$ cat src/rtl/mem_bus_arbiter.sv
// Shares one single-port memory bus between the instruction-fetch and data ports.
// Accesses are serialised: IDLE -> X_REQ (strobe until accepted or timed out) -> X_RESP (done pulse) -> IDLE.
module mem_bus_arbiter #(
    parameter int ARB_MODE   = 0,
    parameter int WAIT_LIMIT = 255
) (
    input  logic        clk,
    input  logic        rst,
    input  logic        i_req,
    input  logic [31:0] i_addr,
    output logic [31:0] i_rdata,
    output logic        i_done,
    input  logic        d_rd,
    input  logic        d_wr,
    input  logic [31:0] d_addr,
    input  logic [31:0] d_wdata,
    input  logic [3:0]  d_be,
    output logic [31:0] d_rdata,
    output logic        d_done,
    output logic [31:0] m_addr,
    output logic        m_read,
    output logic        m_write,
    output logic [31:0] m_wdata,
    output logic [3:0]  m_be,
    input  logic        m_waitrequest,
    input  logic [31:0] m_rdata,
    output logic        stall,
    output logic        bus_error
);

    localparam int CW = (WAIT_LIMIT > 255) ? $clog2(WAIT_LIMIT + 1) : 8;
    localparam logic [CW-1:0] WAIT_LAST = CW'(WAIT_LIMIT - 1);

    // state  | meaning
    // IDLE   | no access in flight, arbitrate on requests
    // I_REQ  | instruction read strobe on the bus
    // I_RESP | instruction data returned, i_done pulse
    // D_REQ  | data read/write strobe on the bus
    // D_RESP | data access complete, d_done pulse
    typedef enum logic [2:0] {
        IDLE,
        I_REQ,
        I_RESP,
        D_REQ,
        D_RESP
    } state_t;

    state_t          state;
    state_t          state_nxt;
    logic [31:0]     lat_addr;
    logic [31:0]     lat_wdata;
    logic [3:0]      lat_be;
    logic            lat_wr;
    logic            lat_abort;
    logic [CW-1:0]   wait_cnt;
    logic            last_data;
    logic [31:0]     i_hold;
    logic [31:0]     d_hold;
    logic            dreq;
    logic            grant_i;
    logic            grant_d;
    logic            in_req;
    logic            timeout;
    logic [31:0]     i_resp_data;
    logic [31:0]     d_resp_data;

    assign dreq   = d_rd | d_wr;
    assign in_req = (state == I_REQ) || (state == D_REQ);

    always_comb begin
        state_nxt = state;
        grant_i   = 1'b0;
        grant_d   = 1'b0;
        timeout   = 1'b0;
        case (state)
            IDLE: begin
                if (dreq && i_req) begin
                    // Round-robin hands the tie to whichever port did not win last time.
                    grant_d = (ARB_MODE == 0) || !last_data;
                    grant_i = !grant_d;
                end else begin
                    grant_d = dreq;
                    grant_i = i_req;
                end
                if (grant_d) begin
                    state_nxt = D_REQ;
                end else if (grant_i) begin
                    state_nxt = I_REQ;
                end
            end
            I_REQ, D_REQ: begin
                if (!m_waitrequest) begin
                    state_nxt = (state == I_REQ) ? I_RESP : D_RESP;
                end else if ((WAIT_LIMIT != 0) && (wait_cnt == WAIT_LAST)) begin
                    timeout   = 1'b1;
                    state_nxt = (state == I_REQ) ? I_RESP : D_RESP;
                end
            end
            I_RESP, D_RESP: state_nxt = IDLE;
            default:        state_nxt = IDLE;
        endcase
    end

    always_comb begin
        m_addr  = 32'h0;
        m_wdata = 32'h0;
        m_be    = 4'h0;
        m_read  = 1'b0;
        m_write = 1'b0;
        if (in_req) begin
            m_addr  = lat_addr;
            m_wdata = lat_wdata;
            m_be    = lat_be;
            m_read  = !lat_wr;
            m_write = lat_wr;
        end
    end

    assign i_done      = (state == I_RESP);
    assign d_done      = (state == D_RESP);
    assign i_resp_data = lat_abort ? 32'h0 : m_rdata;
    assign d_resp_data = (lat_abort || lat_wr) ? 32'h0 : m_rdata;
    assign i_rdata     = i_done ? i_resp_data : i_hold;
    assign d_rdata     = d_done ? d_resp_data : d_hold;
    assign stall       = (i_req & ~i_done) | (dreq & ~d_done);

    always_ff @(posedge clk) begin
        if (rst) begin
            state     <= IDLE;
            lat_addr  <= 32'h0;
            lat_wdata <= 32'h0;
            lat_be    <= 4'h0;
            lat_wr    <= 1'b0;
            lat_abort <= 1'b0;
            wait_cnt  <= '0;
            last_data <= 1'b1;
            bus_error <= 1'b0;
            i_hold    <= 32'h0;
            d_hold    <= 32'h0;
        end else begin
            state <= state_nxt;
            if (grant_i) begin
                lat_addr  <= i_addr;
                lat_wdata <= 32'h0;
                lat_be    <= 4'hF;
                lat_wr    <= 1'b0;
                lat_abort <= 1'b0;
                wait_cnt  <= '0;
                last_data <= 1'b0;
            end else if (grant_d) begin
                lat_addr  <= d_addr;
                lat_wdata <= d_wdata;
                lat_be    <= d_be;
                lat_wr    <= d_wr;
                lat_abort <= 1'b0;
                wait_cnt  <= '0;
                last_data <= 1'b1;
            end
            if (in_req && m_waitrequest) begin
                wait_cnt <= wait_cnt + CW'(1);
            end
            if (timeout) begin
                lat_abort <= 1'b1;
                bus_error <= 1'b1;
            end
            if (i_done) begin
                i_hold <= i_resp_data;
            end
            if (d_done) begin
                d_hold <= d_resp_data;
            end
        end
    end

endmodule
$ cat config.mk
export PLATFORM = ihp-sg13g2
export DESIGN_NAME = mem_bus_arbiter
export DESIGN_NICKNAME = d
export VERILOG_FILES = /design/src/rtl/mem_bus_arbiter.sv
export SDC_FILE = /design/constraint.sdc
export NUM_CORES = 1
export LEC_CHECK = 0
export BUFFER_PORTS_ARGS = -buffer_cell sg13g2_buf_2
export CAP_MARGIN = 10
export CORE_MARGIN = 20
export CORE_UTILIZATION = 40
export CTS_CLUSTER_SIZE = 5
export DETAILED_ROUTE_END_ITERATION = 7
export GPL_TIMING_DRIVEN = 0
export MAX_ROUTING_LAYER = Metal4
export PLACE_DENSITY = 0.66
export SLEW_MARGIN = 5
export SYNTH_ARGS = -nofsm -noshare
export SYNTH_HDL_FRONTEND = slang
export SYNTH_SLANG_ARGS = --single-unit
export TNS_END_PERCENT = 1
$ cat constraint.sdc
create_clock -name clk -period 1.76 [get_ports clk]
set_clock_uncertainty 0.1 [all_clocks]
set_input_delay 0.088 -clock clk [delete_from_list [all_inputs] [get_ports clk]]
set_output_delay 0.088 -clock clk [all_outputs]
set_load 0.05 [all_outputs]
$ cat ihp-sg13g2_excerpts/config.mk
# Some lines of ihp-sg13g2/config.mk
# The design's config.mk overrides what is set with ?=.
export DONT_USE_CELLS += \
sg13g2_lgcp_1 \
sg13g2_sighold \
sg13g2_slgcp_1 \
sg13g2_dfrbp_2
export MIN_ROUTING_LAYER    ?= Metal2
export MAX_ROUTING_LAYER    ?= Metal5
$ cat ihp-sg13g2_excerpts/tech.lef
# Some lines of ihp-sg13g2/lef/sg13g2_tech.lef
LAYER Metal2
  TYPE ROUTING ;
  DIRECTION VERTICAL ;
  PITCH 0.48 ;
  WIDTH 0.20 ;
END Metal2
LAYER Metal3
  TYPE ROUTING ;
  DIRECTION HORIZONTAL ;
  PITCH 0.42 ;
  WIDTH 0.20 ;
END Metal3
LAYER Metal4
  TYPE ROUTING ;
  DIRECTION VERTICAL ;
  PITCH 0.48 ;
  WIDTH 0.20 ;
END Metal4
LAYER Metal5
  TYPE ROUTING ;
  DIRECTION HORIZONTAL ;
  PITCH 0.42 ;
  WIDTH 0.20 ;
END Metal5
# Some lines of ihp-sg13g2/lef/sg13g2_stdcell.lef
SITE CoreSite
  CLASS CORE ;
  SIZE 0.48 BY 3.78 ;
END CoreSite
$ cat ihp-sg13g2_excerpts/setRC.tcl
# Some lines of ihp-sg13g2/setRC.tcl
# Resistance in kohm and capacitance in pF, per um of wire. Final timing uses extracted values instead.
set_layer_rc -layer Metal2 -resistance 2.53519E-03 -capacitance 1.69121E-04
set_layer_rc -layer Metal3 -resistance 1.54329E-03 -capacitance 1.82832E-04
set_layer_rc -layer Metal4 -resistance 6.31424E-04 -capacitance 1.66454E-04
set_layer_rc -layer Metal5 -resistance 6.84051E-04 -capacitance 8.57431E-05
set_wire_rc -signal -resistance 2.07259E-03 -capacitance 1.73072E-04
set_wire_rc -clock -resistance 2.48603E-03 -capacitance 1.44812E-04
$ cat ihp-sg13g2_excerpts/cells.lib
/* Parts of the Liberty data used for synthesis and timing (excerpt, values as in the source).
   Cells: for some kinds of gate, the type with the most total area after synthesis. It also covers
   part of the worst setup path after synthesis. Some of that path's arcs have their delay table,
   with only the index points near the path's slews and loads. Where several tables fit an arc's
   edges, the slowest sets its delay; tables that set no delay on this path are left out. Further
   tables are examples, with their first few index points only. Other cells, attributes and tables
   are omitted. */
/* ihp-sg13g2/lib/sg13g2_stdcell_typ_1p20V_25C.lib */
library (sg13g2_stdcell_typ_1p20V_25C) {
  delay_model : table_lookup;
  capacitive_load_unit (1,pf);
  leakage_power_unit : "1pW";
  time_unit : "1ns";
  voltage_unit : "1V";
  nom_temperature : 25;
  nom_voltage : 1.2;
  operating_conditions (sg13g2_stdcell_typ_1p20V_25C) {
    process : 1;
    temperature : 25;
    voltage : 1.2;
  }
  power_lut_template (POWER_7x7ds1) {
    variable_1 : input_transition_time;
    variable_2 : total_output_net_capacitance;
  }
  lu_table_template (TIMING_DELAY_7x7ds1) {
    variable_1 : input_net_transition;
    variable_2 : total_output_net_capacitance;
  }
  power_lut_template (passive_POWER_7x1ds1) {
    variable_1 : input_transition_time;
  }
  cell (sg13g2_a21o_1) {
    area : 12.7008;
    cell_leakage_power : 158.296;
    pin (X) {
      direction : "output";
      function : "((A1*A2)+B1)";
    }
    pin (A1) {
      direction : "input";
      capacitance : 0.00271758;
    }
    pin (A2) {
      direction : "input";
      capacitance : 0.00280734;
    }
    pin (B1) {
      direction : "input";
      capacitance : 0.00263163;
    }
  }
  cell (sg13g2_and2_1) {
    area : 9.072;
    cell_leakage_power : 137.61;
    pin (X) {
      direction : "output";
      function : "(A*B)";
      timing () {
        related_pin : "B";
        timing_sense : positive_unate;
        timing_type : combinational;
        cell_fall (TIMING_DELAY_7x7ds1) {
          index_1 ("0.174, 0.3294");
          index_2 ("0.001, 0.0234, 0.039");
          values ( \
            "0.120862, 0.179861, 0.215178", \
            "0.154212, 0.216689, 0.252002" \
          );
        }
      }
    }
    pin (A) {
      direction : "input";
      capacitance : 0.00254256;
    }
    pin (B) {
      direction : "input";
      capacitance : 0.00253612;
    }
  }
  cell (sg13g2_buf_2) {
    area : 9.072;
    pin (X) {
      direction : "output";
      function : "A";
      timing () {
        related_pin : "A";
        timing_sense : positive_unate;
        timing_type : combinational;
        cell_rise (TIMING_DELAY_7x7ds1) {
          index_1 ("0.0186, 0.0966");
          index_2 ("0.001, 0.0468, 0.078, 0.1296");
          values ( \
            "0.0560683, 0.126202, 0.169967, 0.241918", \
            "0.0935084, 0.164723, 0.20844, 0.280341" \
          );
        }
        cell_fall (TIMING_DELAY_7x7ds1) {
          index_1 ("0.0186, 0.0966");
          index_2 ("0.001, 0.0468");
          values ( \
            "0.0610477, 0.122568", \
            "0.0973287, 0.160149" \
          );
        }
      }
    }
    pin (A) {
      direction : "input";
      capacitance : 0.00261926;
    }
  }
  cell (sg13g2_dfrbpq_1) {
    area : 48.9888;
    cell_leakage_power : 510.516;
    pin (Q) {
      direction : "output";
      function : "IQ";
      timing () {
        related_pin : "CLK";
        timing_sense : non_unate;
        timing_type : rising_edge;
        cell_fall (TIMING_DELAY_7x7ds1) {
          index_1 ("0.0186, 0.0966");
          index_2 ("0.001, 0.0234");
          values ( \
            "0.154285, 0.209118", \
            "0.191894, 0.246853" \
          );
        }
      }
    }
    pin (CLK) {
      direction : "input";
      capacitance : 0.00276968;
      internal_power () {
        rise_power (passive_POWER_7x1ds1) {
          index_1 ("0.0186, 0.0966");
          values ( \
            "0.0110468, 0.0106605" \
          );
        }
      }
    }
    pin (D) {
      direction : "input";
      capacitance : 0.00141962;
    }
    pin (RESET_B) {
      direction : "input";
      capacitance : 0.00508666;
    }
    ff (IQ,IQN) {
      clear : "RESET_B'";
      clocked_on : "CLK";
      next_state : "D";
    }
  }
  cell (sg13g2_mux2_1) {
    area : 18.144;
    cell_leakage_power : 246.339;
    pin (X) {
      direction : "output";
      function : "(!S*A0)+(S*A1)";
      timing () {
        related_pin : "S";
        timing_sense : negative_unate;
        timing_type : combinational;
        when : "(A0 * !A1)";
        cell_fall (TIMING_DELAY_7x7ds1) {
          index_1 ("0.174, 0.3294, 0.6408");
          index_2 ("0.039, 0.0648");
          values ( \
            "0.295551, 0.353757", \
            "0.326061, 0.384371", \
            "0.370815, 0.429111" \
          );
        }
      }
    }
    pin (A0) {
      direction : "input";
      capacitance : 0.00278055;
    }
    pin (A1) {
      direction : "input";
      capacitance : 0.00288461;
    }
    pin (S) {
      direction : "input";
      capacitance : 0.00505031;
    }
  }
  cell (sg13g2_nand2_1) {
    area : 7.2576;
    cell_leakage_power : 81.2456;
    pin (Y) {
      direction : "output";
      function : "!(A*B)";
      internal_power () {
        related_pin : "B";
        rise_power (POWER_7x7ds1) {
          index_1 ("0.0186, 0.0966");
          index_2 ("0.001, 0.0234, 0.039");
          values ( \
            "0.00191815, 0.00206323, 0.00203896", \
            "0.00176814, 0.00192937, 0.00193448" \
          );
        }
      }
    }
    pin (A) {
      direction : "input";
      capacitance : 0.00288593;
    }
    pin (B) {
      direction : "input";
      capacitance : 0.00297812;
    }
  }
  cell (sg13g2_nor3_1) {
    area : 9.072;
    pin (Y) {
      direction : "output";
      function : "!(A+B+C)";
      timing () {
        related_pin : "A";
        timing_sense : negative_unate;
        timing_type : combinational;
        cell_rise (TIMING_DELAY_7x7ds1) {
          index_1 ("0.0186, 0.0966");
          index_2 ("0.001, 0.0234");
          values ( \
            "0.0767666, 0.275602", \
            "0.10234, 0.302984" \
          );
        }
      }
    }
    pin (A) {
      direction : "input";
      capacitance : 0.00301098;
    }
    pin (B) {
      direction : "input";
      capacitance : 0.00302226;
    }
    pin (C) {
      direction : "input";
      capacitance : 0.00289876;
    }
  }
}
# Word level (Yosys, flattened, before mapping)
# Cells that the tools add are included.
# word_totals
in_bits,138
regBits,146
elab_cells,70
output_inout_bits,138
# classes
n_reduce_logical,12
n_eq_ne,7
bitwise_logic,6
n_addsub,1
n_mux,34
# op_table
cell,n
two-way mux 32 bit,8
two-way mux 8 bit,3
two-way mux 3 bit,5
two-way mux 1 bit,14
two-way mux 4 bit,3
adder 8 x 1 -> 8 bit (second input constant),1
equality test 8 bit (second input constant),1
equality test 3 x 2 -> 1 bit (second input constant),2
inequality test 3 bit (second input constant),2
case mux 3 bit (2 select lines),1
nonzero test 3 bit,2
OR reduction 2 bit,2
equality test 3 x 1 -> 1 bit (second input constant),1
equality test 3 bit (second input constant),1
zero test 3 bit,1
AND 1 bit,2
logical AND 1 bit,2
logical OR 1 bit,2
inverter 1 bit,2
bitwise OR 1 bit,2
AND reduction 2 bit,1
nonzero test 2 bit,1
zero test 1 bit,1

# Longest topological paths before layout
# depth
ltp_word,8
mapped_depth,8
depth_no_buf,5

# Worst setup path after synthesis
# Ideal clock, no wire load.
# synth_path
kind,register to register
startpoint,register state[2]
endpoint,register i_hold[23]
t_arrival_ps,1132
synth_period_minus_slack_ps,1350
setup_time_ps,118
path_stages_with_launch,7
setup_slack_ps,410
required_time_ps,1542
path_buffers,3
path_cell_list,dfrbpq_1 > buf_2 > nor3_1 > buf_2 > buf_2 > mux2_1 > and2_1
# synth_via
elab_chain_len,2
# synth_lines
item,line_no,source
from (decl),48,state_t state;
from (signal assigned),141,state <= state_nxt;
equality test 3 x 2 -> 1 bit,119,assign i_done = (state == I_RESP);
named net i_done,12,"output logic i_done,"
two-way mux 32 bit,--,
named net i_rdata[23],11,"output logic [31:0] i_rdata,"
to (signal assigned),167,i_hold <= i_resp_data;
to (decl),57,logic [31:0] i_hold;
# The timed path passes the listed nets, and every way through them passes these cells.
# A chain may end at the register's enable or synchronous reset.

# Worst setup path in the final report
# layout_path
startpoint,register state[2]
endpoint,output i_rdata[12]
# layout_via
elab_chain_len,2
# layout_lines
item,line_no
equality test 3 x 2 -> 1 bit,119
two-way mux 32 bit,--
to (decl),11
# Every way passes these cells.

# Use of the excerpt's cells after synthesis
# synth_cells_by_type
cell_type,n,total_area_um2
dfrbpq_1,146,7152.4
nand2_1,136,987.0
and2_1,106,961.6
a21o_1,64,812.9
mux2_1,33,598.8
buf_2,31,281.2
nor3_1,2,18.1
other types (22),277,2614.4
all cells,795,13426.4

# Worst setup path after synthesis, arc by arc
# Ideal clock, no wire load.
# synth_path_start
kind,register to register
launch_clk_at_ns,0.0000
# synth_path_arcs
cell_type,pins,edges,in_slew_ns,output_load_pF,cell_delay_ns,t_out_ns
dfrbpq_1,CLK to Q,rise to fall,0.0000,0.0026,0.1492,0.1492
buf_2,A to X,fall to fall,0.0190,0.0198,0.0865,0.2356
nor3_1,A to Y,fall to rise,0.0429,0.0027,0.0996,0.3352
buf_2,A to X,rise to rise,0.0756,0.0284,0.1258,0.4610
buf_2,A to X,rise to rise,0.0695,0.0943,0.2178,0.6788
mux2_1,S to X,rise to fall,0.2001,0.0525,0.3311,1.0099
and2_1,B to X,fall to fall,0.1751,0.0014,0.1222,1.1321
# synth_capture
t_arrival_ns,1.1321
required_time_ns,1.5417
setup_slack_ns,0.4096

==> summary.md <==
| Metric | Value |
|---|---|
| Cell variety after synth | `29` |
| Pre-Repair DR Iteration Count | `4` |
| Area of the core | `roughly 32,000 sq um` |
| Detail Placement HPWL | `29.4 mm` |
| WP data arrival | `1.48 ns` |
| Fin crit period | `1.66 ns` |
| Fillers | `1,546` |
| Register area share after synthesis | `0.533` |
| Pin count of the biggest net entering global routing | `17` |
| CP Data Required Time | `1.57 ns` |
| DR iter-0 viols | `~300` |
| I/O Pins | `between 200 and 300` |
| Violated checks | `max-fanout violations` |
| Worst Hold Class | `input port to register` |
| Final Cycle Share | `0.946` |
| Drt via density | `5.20` |
| Total gr overflow | `0` |
| CTS tree | `done` |
| Synth Cell Area | `13,400 sq um` |
| Nets | `1,602` |
| Slew Viols, Final | `0` |
| Syn_area_per_cell | `16.9 sq um` |
| P per Cell Area | `488 nW/um^2` |
| Die area | `49,800 sq um` |
| WHS | `~0.018 ns` |
| Slew of the pin with the lowest slew margin | `0.456 ns` |
| Post-CTS Setup Inserts | `0` |
| IO buf count | `274` |
| Skew-Pair Late Insertion Delay | `~0.37 ns` |
| Multi-input logic area | `5650 sq um` |
| Vias | `7,682` |
| Max_slew headroom | `0.818` |
| Vias in the first global route | `about 8,300` |
| Mapped Cells | `795` |
| Ys Warns | `1` |
| Number of antenna violations at the first check in global routing | `0` |
| GRT Metal2 Usage | `0.269` |
| Longest Clk Path Bufs | `3` |
| Die Ht | `about 220 microns` |
| Max cap viols | `0` |
| Clock Tree Root | `buf_8` |
| WS Path Type | `register to primary output` |
| Antenna-violating nets left | `0` |
| TAP cells | `0` |
| GR Layer Usage Metal3 | `0.167` |
| Final WS setup | `0.0952 ns` |
| Cell Rows | `47` |
| H-Tree Depth | `5` |
| Register area | `about 7200 sq um` |
| Routed wire length | `40.5 mm` |
| Setup-failing EPs final | `0` |
| Inserted Clock Buffers | `49` |
| Clock sinks | `146` |
| Clk slew on worst S/H paths | `0.03 ns` |
| Layout cell share with drive strength beyond 1 | `0.262` |
| Post-synthesis compound-gate area fraction | `0.124` |
| Run status | `finished with violations` |
| Final hold violation count | `0` |
| Dpl ws | `-0.246 ns` |
| Placer congestion estimate | `0.760` |
| Post-synth top area share | `0.533` |
| Peak supply drop | `around 9.2 mV` |
| Max-fanout violation count | `1` |
| Combinational family with the most area after synthesis | `simple AND/OR/NAND/NOR gates` |
| Simple-gate share of the synthesized area | `0.250` |
| Wire per inst | `27.4 microns` |
| Top cells by area, synth | `dfrbpq_1, nand2_1, and2_1` |
| Maximum fanout along the worst path | `8` |
| Post-synthesis mux area share | `0.0446` |
| Seq cells post-synth | `146` |
| Top Usage Layer GRT | `Metal2` |
| Area Growth Syn to Fin | `61.7%` |
| XOR/XNOR Fraction of Synth Area | `0.00108` |
| Critical path capture point type | `primary output` |
| Highest Clock Rate | `601 MHz` |
| Startpoint Class | `register` |
| Leading area contributor after synthesis | `dfrbpq_1` |
| Post-DP Area | `~17,000 sq um` |
| DIE WIDTH | `roughly 220 microns` |
| Drc violations | `0` |
| Leakage | `872 nW` |
| Grt Metal4 use | `0.00262` |
| Design area | `21,700 sq um` |
| Worst reg2reg setup slack | `0.14 ns` |
| Initial Util | `0.413` |
| First-pass GRT wire length | `61.1 mm` |
| RSZ-0062 raised after global routing | `true` |
| All-Layer GR Usage | `0.148` |
| Ant diodes | `0` |
-- flip-flops by register name, indices dropped and copies added (netlist names) --
signal / count
bus_error: 1
lat_abort: 1
i_hold: 32
lat_addr: 32
d_hold: 32
lat_wdata: 32
lat_be: 4
wait_cnt: 8
lat_wr: 1
state: 3
-- Yosys cell counts (all sizes together) --
| library cell | number |
|---|---|
| nand3b | 2 |
| a21oi | 79 |
| o21ai | 11 |
| a22oi | 3 |
| xor2 | 1 |
| nand3 | 36 |
| and4 | 32 |
| mux2 | 33 |
| or3 | 2 |
| nand2 | 136 |
| dfrbpq | 146 |
| buf | 70 |
| nand2b | 1 |
| a21o | 64 |
| and3 | 2 |
| nor3 | 3 |
| nor2b | 34 |
| or2 | 3 |
| tiehi | 1 |
| nand4 | 2 |
| inv | 11 |
| nor2 | 13 |
| nor4 | 4 |
| and2 | 106 |
-- placed cells by master, fill, tap and decap left out --
| cell | instances |
|---|---|
| a21o_1 | 64 |
| a21oi_1 | 79 |
| a22oi_1 | 3 |
| and2_1 | 106 |
| and3_1 | 2 |
| and4_1 | 32 |
| buf_1 | 75 |
| buf_16 | 16 |
| buf_2 | 277 |
| buf_4 | 38 |
| buf_8 | 47 |
| dfrbpq_1 | 146 |
| dlygate4sd3_1 | 139 |
| inv_1 | 23 |
| inv_2 | 1 |
| inv_4 | 1 |
| mux2_1 | 33 |
| nand2_1 | 133 |
| nand2_2 | 3 |
| nand2b_1 | 1 |
| nand3_1 | 36 |
| nand3b_1 | 2 |
| nand4_1 | 2 |
| nor2_1 | 11 |
| nor2_2 | 2 |
| nor2b_1 | 34 |
| nor3_1 | 2 |
| nor3_2 | 1 |
| nor4_1 | 4 |
| o21ai_1 | 11 |
| or2_1 | 3 |
| or3_1 | 2 |
| tiehi | 146 |
| xor2_1 | 1 |
-- logic make-up (layout without fill, tap and decap cells) --
group,Yosys count,in the layout
compound gates,157,157
xor+xnor,1,1
buf+inv,81,617
flops,146,146
mux,33,33
other cells,1,146
simple gates,376,376
-- through the flow --
stage	power [mW]	cells	TNS, ns	util
3_3_place_gp	6.31	1214	0	0.522
2_1_floorplan	5.86	940	0	-
3_5_place_dp	6.39	1274	-3.51	0.536
6_report	10.6	1476	0	0.668
5_1_grt	11.0	1476	-0.0810	0.668
4_1_cts	10.6	1476	0	0.656
-- final timing paths --
kind	from	end	depth (start not counted)
worst max-delay path	state[2]$_SDFFE_PP0P_	i_rdata[12]	7
worst min-delay path	d_wr	lat_addr[0]$_SDFFE_PP0P_	5
worst max register to register	state[2]$_SDFFE_PP0P_	lat_addr[7]$_SDFFE_PP0P_	9
worst min register to register	lat_wdata[0]$_SDFFE_PP0P_	lat_wdata[0]$_SDFFE_PP0P_	2
-- per-layer routing --
layer | vias to the layer above | wire [microns]
Metal5 | - | 0
Metal4 | 0 | 973
Metal3 | 152 | 17800
Metal2 | 3541 | 21700
Metal1 | 3989 | -
-- repair_timing --
| item | 4_1_cts | 5_1_grt |
|---|---|---|
| hold buffers | 139 | 0 |
| resized for setup | 23 | 70 |
| setup endpoints to repair | 87 | 130 |
| pin swaps | 0 | 9 |
| hold endpoints to repair | 135 | 0 |
-- report_power, final --
| part | switching (mW) | internal, mW |
|---|---|---|
| clock | 1.23 | 2.72 |
| combinational | 0.978 | 0.777 |
| sequential | 0.0668 | 4.82 |
-- layout make-up --
cell class	instances	area share
plain buffers	70	0.0277
clock buffers	49	0.0693
clock inverters	14	0.00351
inverters	11	0.00309
multi-input cells	567	0.260
flip-flops and latches	146	0.329
tie cells	146	0.0488
repair buffers	473	0.258
-- critical path, cell delays in order, from the launching register on --
cell and delay (ns):
dfrbpq_1 0.17, buf_2 0.10, nor3_1 0.13, buf_4 0.15
buf_2 0.13, buf_8 0.11, mux2_1 0.18, buf_2 0.15
Note: power is estimated with default switching activity, not from simulation.
